--- src/rtl/signal_delay_line_if.sv ---
// Handshake/bus signals of the runtime-tapped delay line, grouped for port connection.
// The master drives the controls and the sample stream. The slave (the delay line) returns the tapped output and the occupancy count.
interface signal_delay_line_if #(
  parameter int WIDTH     = 8,
  parameter int MAX_DELAY = 4
);
  localparam int SEL_W = $clog2(MAX_DELAY + 1);

  logic             en;
  logic             flush;
  logic             in_valid;
  logic [WIDTH-1:0] in_data;
  logic [SEL_W-1:0] delay_sel;
  logic             out_valid;
  logic [WIDTH-1:0] out_data;
  logic [SEL_W-1:0] pending;

  modport master (
    output en, flush, in_valid, in_data, delay_sel,
    input  out_valid, out_data, pending
  );

  modport slave (
    input  en, flush, in_valid, in_data, delay_sel,
    output out_valid, out_data, pending
  );
endinterface

--- src/rtl/signal_delay_line.sv ---
// Delay line of MAX_DELAY registered stages. Each stage holds a valid bit and a data word.
// The output tap is selected at runtime, and the block also reports how many stages hold a valid sample.
module signal_delay_line #(
  parameter int WIDTH     = 8,
  parameter int MAX_DELAY = 4
) (
  input  logic               clk,
  input  logic               rst,
  signal_delay_line_if.slave bus
);
  localparam int SEL_W = $clog2(MAX_DELAY + 1);

  if (WIDTH < 1 || WIDTH > 64) begin : g_bad_width
    $error("signal_delay_line: WIDTH must be in 1..64");
  end
  if (MAX_DELAY < 1 || MAX_DELAY > 32) begin : g_bad_depth
    $error("signal_delay_line: MAX_DELAY must be in 1..32");
  end

  logic [MAX_DELAY-1:0] valid_q, valid_d;
  logic [WIDTH-1:0]     data_q [MAX_DELAY];
  logic [WIDTH-1:0]     data_d [MAX_DELAY];
  logic [SEL_W-1:0]     pending_q, pending_d;
  logic [SEL_W-1:0]     eff_sel;

  // NOTE: every signal written here gets a default first, so no path can leave it unassigned and infer a latch.
  always_comb begin
    valid_d   = valid_q;
    data_d    = data_q;
    pending_d = pending_q;
    if (bus.flush) begin
      valid_d   = '0;
      pending_d = '0;
    end else if (bus.en) begin
      valid_d[0] = bus.in_valid;
      data_d[0]  = bus.in_data;
      for (int i = 1; i < MAX_DELAY; i++) begin
        valid_d[i] = valid_q[i-1];
        data_d[i]  = data_q[i-1];
      end
      // The oldest stage drops out as the new sample enters, so the count stays within 0..MAX_DELAY.
      pending_d = pending_q + SEL_W'(bus.in_valid) - SEL_W'(valid_q[MAX_DELAY-1]);
    end
  end

  // NOTE: the data words are reset along with the valid bits, so no stale payload is visible after reset.
  always_ff @(posedge clk) begin
    if (rst) begin
      valid_q   <= '0;
      pending_q <= '0;
      for (int i = 0; i < MAX_DELAY; i++) data_q[i] <= '0;
    end else begin
      // NOTE: non-blocking updates let every stage sample its neighbour's pre-edge value.
      valid_q   <= valid_d;
      data_q    <= data_d;
      pending_q <= pending_d;
    end
  end

  assign eff_sel = (bus.delay_sel > SEL_W'(MAX_DELAY)) ? SEL_W'(MAX_DELAY) : bus.delay_sel;

  // A tap of 0 passes the input straight through. A tap of d reads stage d-1.
  always_comb begin
    bus.out_valid = 1'b0;
    bus.out_data  = '0;
    if (!rst) begin
      if (eff_sel == '0) begin
        bus.out_valid = bus.in_valid;
        bus.out_data  = bus.in_data;
      end else begin
        for (int i = 0; i < MAX_DELAY; i++) begin
          if (eff_sel == SEL_W'(i + 1)) begin
            bus.out_valid = valid_q[i];
            bus.out_data  = data_q[i];
          end
        end
      end
    end
  end

  assign bus.pending = pending_q;
endmodule
--- src/flat_wrapper.sv ---
// flat-port wrapper written by rule: the top's interface ports become plain ports
module signal_delay_line_flat 
#(
  parameter int WIDTH     = 8,
  parameter int MAX_DELAY = 4
)
  (clk, rst, bus_en, bus_flush, bus_in_valid, bus_in_data, bus_delay_sel, bus_out_valid, bus_out_data, bus_pending);
  signal_delay_line_if #(.WIDTH(WIDTH), .MAX_DELAY(MAX_DELAY)) bus_i ();
  input  logic clk;
  input  logic rst;
  input wire logic [$bits(bus_i.en)-1:0] bus_en;
  input wire logic [$bits(bus_i.flush)-1:0] bus_flush;
  input wire logic [$bits(bus_i.in_valid)-1:0] bus_in_valid;
  input wire logic [$bits(bus_i.in_data)-1:0] bus_in_data;
  input wire logic [$bits(bus_i.delay_sel)-1:0] bus_delay_sel;
  output wire logic [$bits(bus_i.out_valid)-1:0] bus_out_valid;
  output wire logic [$bits(bus_i.out_data)-1:0] bus_out_data;
  output wire logic [$bits(bus_i.pending)-1:0] bus_pending;
  assign bus_i.en = bus_en;
  assign bus_i.flush = bus_flush;
  assign bus_i.in_valid = bus_in_valid;
  assign bus_i.in_data = bus_in_data;
  assign bus_i.delay_sel = bus_delay_sel;
  assign bus_out_valid = bus_i.out_valid;
  assign bus_out_data = bus_i.out_data;
  assign bus_pending = bus_i.pending;
  signal_delay_line #(.WIDTH(WIDTH), .MAX_DELAY(MAX_DELAY)) u_core (.clk(clk), .rst(rst), .bus(bus_i));
endmodule
--- config.mk ---
export PLATFORM = asap7
export DESIGN_NAME = signal_delay_line_flat
export DESIGN_NICKNAME = d
export VERILOG_FILES = /design/src/rtl/signal_delay_line_if.sv /design/src/rtl/signal_delay_line.sv /design/src/flat_wrapper.sv
export SDC_FILE = /design/constraint.sdc
export NUM_CORES = 1
export LEC_CHECK = 0
export BUFFER_PORTS_ARGS = -buffer_cell BUFx2_ASAP7_75t_R
export CAP_MARGIN = 20
export CORE_MARGIN = 1
export CORE_UTILIZATION = 60
export CORNER = TC
export CTS_BUF_LIST = BUFx2_ASAP7_75t_R BUFx4_ASAP7_75t_R BUFx8_ASAP7_75t_R
export DETAILED_ROUTE_END_ITERATION = 10
export PLACE_DENSITY = 0.83
export SYNTH_ARGS = -nofsm -noshare
export SYNTH_HDL_FRONTEND = slang
export SYNTH_SLANG_ARGS = --single-unit
--- constraint.sdc ---
# times in ps, capacitances in fF
create_clock -name clk -period 280 [get_ports clk]
set_input_delay 56 -clock clk [delete_from_list [all_inputs] [get_ports clk]]
set_output_delay 56 -clock clk [all_outputs]
set_load 1 [all_outputs]
Word-level counts from Yosys, hierarchy flattened

Cells that the tools add are included.

Bits in latches: 0
Bits in read-only memories: 0
Register bits: 39
Input bits: 16
Output and inout port bits: 12
Memories kept: 0
RAM bits: 0
Word-level logic and storage cells: 30

Bitwise logic cells: 1
Reductions and logical operators: 3
Mux-type cells: 13
Shift operators: 0
Div/mod/pow operators: 0
$mul: 0
Order comparisons: 1
$add $sub $neg: 2
Equality and inequality tests: 4

Operators by type and width:

| operator                                                              | count |
|---|---|
| 8-bit two-way mux                                                     | 6 |
| 3-bit by 2-bit equality test with 1-bit output, second input constant | 2 |
| 1-bit two-way mux                                                     | 6 |
| 3-bit by 1-bit adder with 3-bit output                                | 1 |
| 3-bit by 1-bit equality test with 1-bit output, second input constant | 1 |
| 3-bit equality test, second input constant                            | 1 |
| 3-bit > comparator, second input constant                             | 1 |
| 3-bit zero test                                                       | 1 |
| 3-bit two-way mux                                                     | 1 |
| 3-bit by 1-bit subtractor with 3-bit output                           | 1 |
| 2-bit AND reduction                                                   | 1 |
| 2-bit OR reduction                                                    | 1 |
| 1-bit NOT                                                             | 1 |

Depth between registers and ports, before layout

Word-level depth: 9
Mapped depth: 5
Gate-level depth less buffers: 4

Worst setup path before layout

OpenSTA, ideal clock, no wires.

Path type: in2out
Start: in bus_delay_sel[0]
End: out bus_out_data[0]
Slack: 35.7 ps
Path buffers: 0
Required time: 224.0 ps
Stages: 4
Arrival: 188.3 ps
Cell sequence: INVx1 > OA211x2 > OR4x1 > OA211x2

Longest elaborated chain between the ends: 9
Elaborated cells on any way between the ends: 13
Classes of those cells: 1 x order compare; 4 x eq/ne; 7 x mux; 1 x reduce/logical

RTL lines:

| what                                           | line                    | RTL |
|---|---|---|
| from (decl)                                    | flat_wrapper.sv:15      | `input wire logic [$bits(bus_i.delay_sel)-1:0] bus_delay_sel;` |
| 3-bit > comparator                             | signal_delay_line.sv:60 | `assign eff_sel = (bus.delay_sel > SEL_W'(MAX_DELAY)) ? SEL_W'(MAX_DELAY) : bus.delay_sel;` |
| 3-bit two-way mux *                            | signal_delay_line.sv:60 |  |
| 3-bit by 1-bit equality test with 1-bit output | signal_delay_line.sv:72 | `if (eff_sel == SEL_W'(i + 1)) begin` |
| 8-bit two-way mux (4 in a row)                 | signal_delay_line.sv:72 |  |
| 8-bit two-way mux *                            | signal_delay_line.sv:67 | `if (eff_sel == '0) begin` |
| 8-bit two-way mux *                            | signal_delay_line.sv:66 | `if (!rst) begin` |
| to (decl)                                      | flat_wrapper.sv:17      | `output wire logic [$bits(bus_i.out_data)-1:0] bus_out_data;` |

Mark *: on every way between the ends. The rest lies on a longest branch, timed or not.

Worst setup path in the final report

Start: reg u_core.data_q[22] (netlist bit)
End: out bus_out_data[6]

Longest elaborated chain between the ends: 5

RTL lines:

| what                           | line                    | RTL |
|---|---|---|
| from (decl)                    | signal_delay_line.sv:21 | `logic [WIDTH-1:0] data_q [MAX_DELAY];` |
| from (signal assigned)         | signal_delay_line.sv:55 | `data_q <= data_d;` |
| 8-bit two-way mux (3 in a row) | signal_delay_line.sv:72 |  |
| 8-bit two-way mux              | signal_delay_line.sv:67 |  |
| 8-bit two-way mux              | signal_delay_line.sv:66 |  |

Every way passes these cells.

==> impl_metrics.tcl <==
set metrics [dict create \
    outcome "finished, violations left" \
    violations "setup timing" \
    seqPwrFrac_pct 53.8 \
    syn-cell-area_um2 30.1 \
    io_buffer_count 27 \
    slew_headroom_pct 73.0 \
    clock_skew_ps 5.52 \
    drv_slew 0 \
    yosys-top-cells-area "DFFHQNx1, OA211x2, NAND2x1" \
    grt_pass1_vias 2028 \
    cts_buffers 5 \
    layout.cells.most_common_list "OA211x2, INVx1, DFFHQNx1, NAND2x1, BUFx3" \
    syn_to_final_growth_pct 18.6 \
    overflow 0 \
    rsz0062_at_grt "yes" \
    grt_first_pass_wirelength_um 892 \
    core-area_um2 47.4 \
    syn_inst 251 \
    p_leak_nw 31.2 \
    cts.path.max_buffers 2 \
    wl_um 545 \
    synth_ff_type "DFFHQNx1" \
    grt_max_degree 32 \
    ctsHoldBuffers 0 \
    crit_required_ps 224 \
    ys_warn_count 1 \
    cts.sinks 39 \
    post-route-period-util_pct 112 \
    p_int_mw 0.240 \
    setup_violations 7 \
    arrival_ps 256 \
    power_frac_clock_pct 23.8 \
    cp-start-kind "flip-flop" \
    crit_fanout 2 \
    die_h_um 9.08 \
    switching_share_pct 28.9 \
    ys_async_sr_fraction_pct 0 \
    mostFrequentLayoutCell "OA211x2" \
    floorplan.initialDensity_pct 63.4 \
    hold_viol_final 0 \
    worst_pin_slew_ps 86.5 \
    seq_area_frac_synth_pct 37.8 \
    min_period_ps 312 \
    diodes 0 \
    core.rowCount 25 \
    ios 28 \
    min_path_type "primary input to flip-flop" \
    root_buffer "BUFx2" \
    gp_congestion 0.532 \
    fmax_ghz 3.20 \
    yosysUniqueCellTypes 24 \
    rrSetupSlack_ps 93 \
    ys_ff_latch 39 \
    drcViolationCount 0 \
    synth_fp_nets 267 \
    vdd_ir_drop_max_v 0.00234 \
    setup_ws_ps -32.2 \
    cts_htree_levels 2 \
    die_w_um 9.08 \
    detail_route.iter0.violations 57 \
    synth_largest_area_cell "DFFHQNx1" \
    grt_use_total_pct 8.71 \
    drive_above_1_share_pct 44.1 \
    dr.pass1.iters 4 \
    postSynthAreaPerCell_um2 0.120 \
    clk_latency_ps 54 \
    power.switching_mw 0.0975 \
    wl_per_cell_um 1.58 \
    combPwrFrac_pct 22.4 \
    pre_cts_ws_ps -29.7 \
    nets 310 \
    critPathKind "flip-flop to primary output" \
    synth_top_area_share_pct 37.8 \
    power_density_nw_per_um2 9470 \
    endpoint_kind "primary output" \
    cts_tree "built" \
    hpwl_um 376 \
    fin_total_pwr_mw 0.338 \
    maxCapViolations 0 \
    viasPerCell 6.57 \
    via_count 2266 \
    die_area_um2 82.4 \
    clk_pin_slew_ps 39 \
    antenna_left 0 \
]
[metal layers]
layer,global-route usage [%],routed length [um]
M2,21.1,232
M3,15.8,245
M4,3.15,54
M5,2.54,13
M6,0,0
M7,0,0
[worst paths after layout]
path | start | end | cells after the start
setup reg to reg | u_core.bus.pending[0] | u_core.bus.pending[2] | 4
hold reg to reg | u_core.data_q[26] | u_core.data_q[18] | 2
hold / removal | bus_in_data[4] | u_core.data_q[28] | 2
setup / recovery | u_core.data_q[22] | bus_out_data[6] | 5
[flip-flops by register name, indices dropped and copies added (netlist names)]
register / flops
u_core.data_q: 32
u_core.bus.pending: 3
u_core.valid_q: 4
[what timing repair did]
action                                 4_1_cts  5_1_grt
setup endpoints to repair                    9        9
endpoints found under the hold margin        0        0
pin swaps                                   10        3
setup buffers                               13        3
resized for setup                           14        5
[metrics by stage]
stage                     TNS [ps]  utilization (%)  area [um2]  std cells  hold WS [ps]
after floorplan                  0                -        30.1        251          75.4
after global placement        -190             69.7        33.0        321          78.2
after detailed placement      -193             69.7        33.0        321          79.3
after CTS                     -184             73.8        35.0        342          27.0
after global routing          -250             75.3        35.7        345          23.0
final                         -183             75.3        35.7        345          27.7
[power groups by stage]
| stage | clock network (mW) | logic, mW | registers [mW] |
|---|---|---|---|
| after CTS | 0.0811 | 0.0729 | 0.182 |
| after global placement | 0 | 0.0650 | 0.190 |
| after detailed placement | 0 | 0.0655 | 0.190 |
| after global routing | 0.0863 | 0.0791 | 0.182 |
| after floorplan | 0 | 0.0532 | 0.189 |
| final | 0.0805 | 0.0755 | 0.182 |
[synth_stat cells (4+ instances only)]
library cell and number:
AND3x1 8, OA211x2 52, OR2x2 7, OR4x1 5, BUFx2 10, AO21x1 6
INVx1 46, BUFx3 4, OR3x1 11, DFFHQNx1 39, NOR2x1 7, NAND2x1 35
[cell families after synthesis]
group                  synth area share, %
XOR/XNOR                             0.533
AO/OA/AOI/OAI                         25.0
buffers and inverters                 12.0
flip-flops                            37.8
AND/OR/NAND/NOR                       24.7
[worst max-delay path: stages, from the launching register on]
cell and delay [ps]:
DFFHQNx1 61, INVx1 14, OA211x2 32, OR4x1 37, OA211x2 39, BUFx3 20
[area by class of cell]
| type | instances | area (um2) |
|---|---|---|
| multi-input combinational | 148 | 15.4 |
| fill | 252 | 11.7 |
| sequential | 39 | 11.4 |
| timing repair buffer | 53 | 4.69 |
| inverter | 47 | 2.11 |
| tap | 50 | 1.46 |
| clock buffer | 6 | 0.437 |
| clock inverter | 2 | 0.146 |
Power figures use the tool's default switching activity.
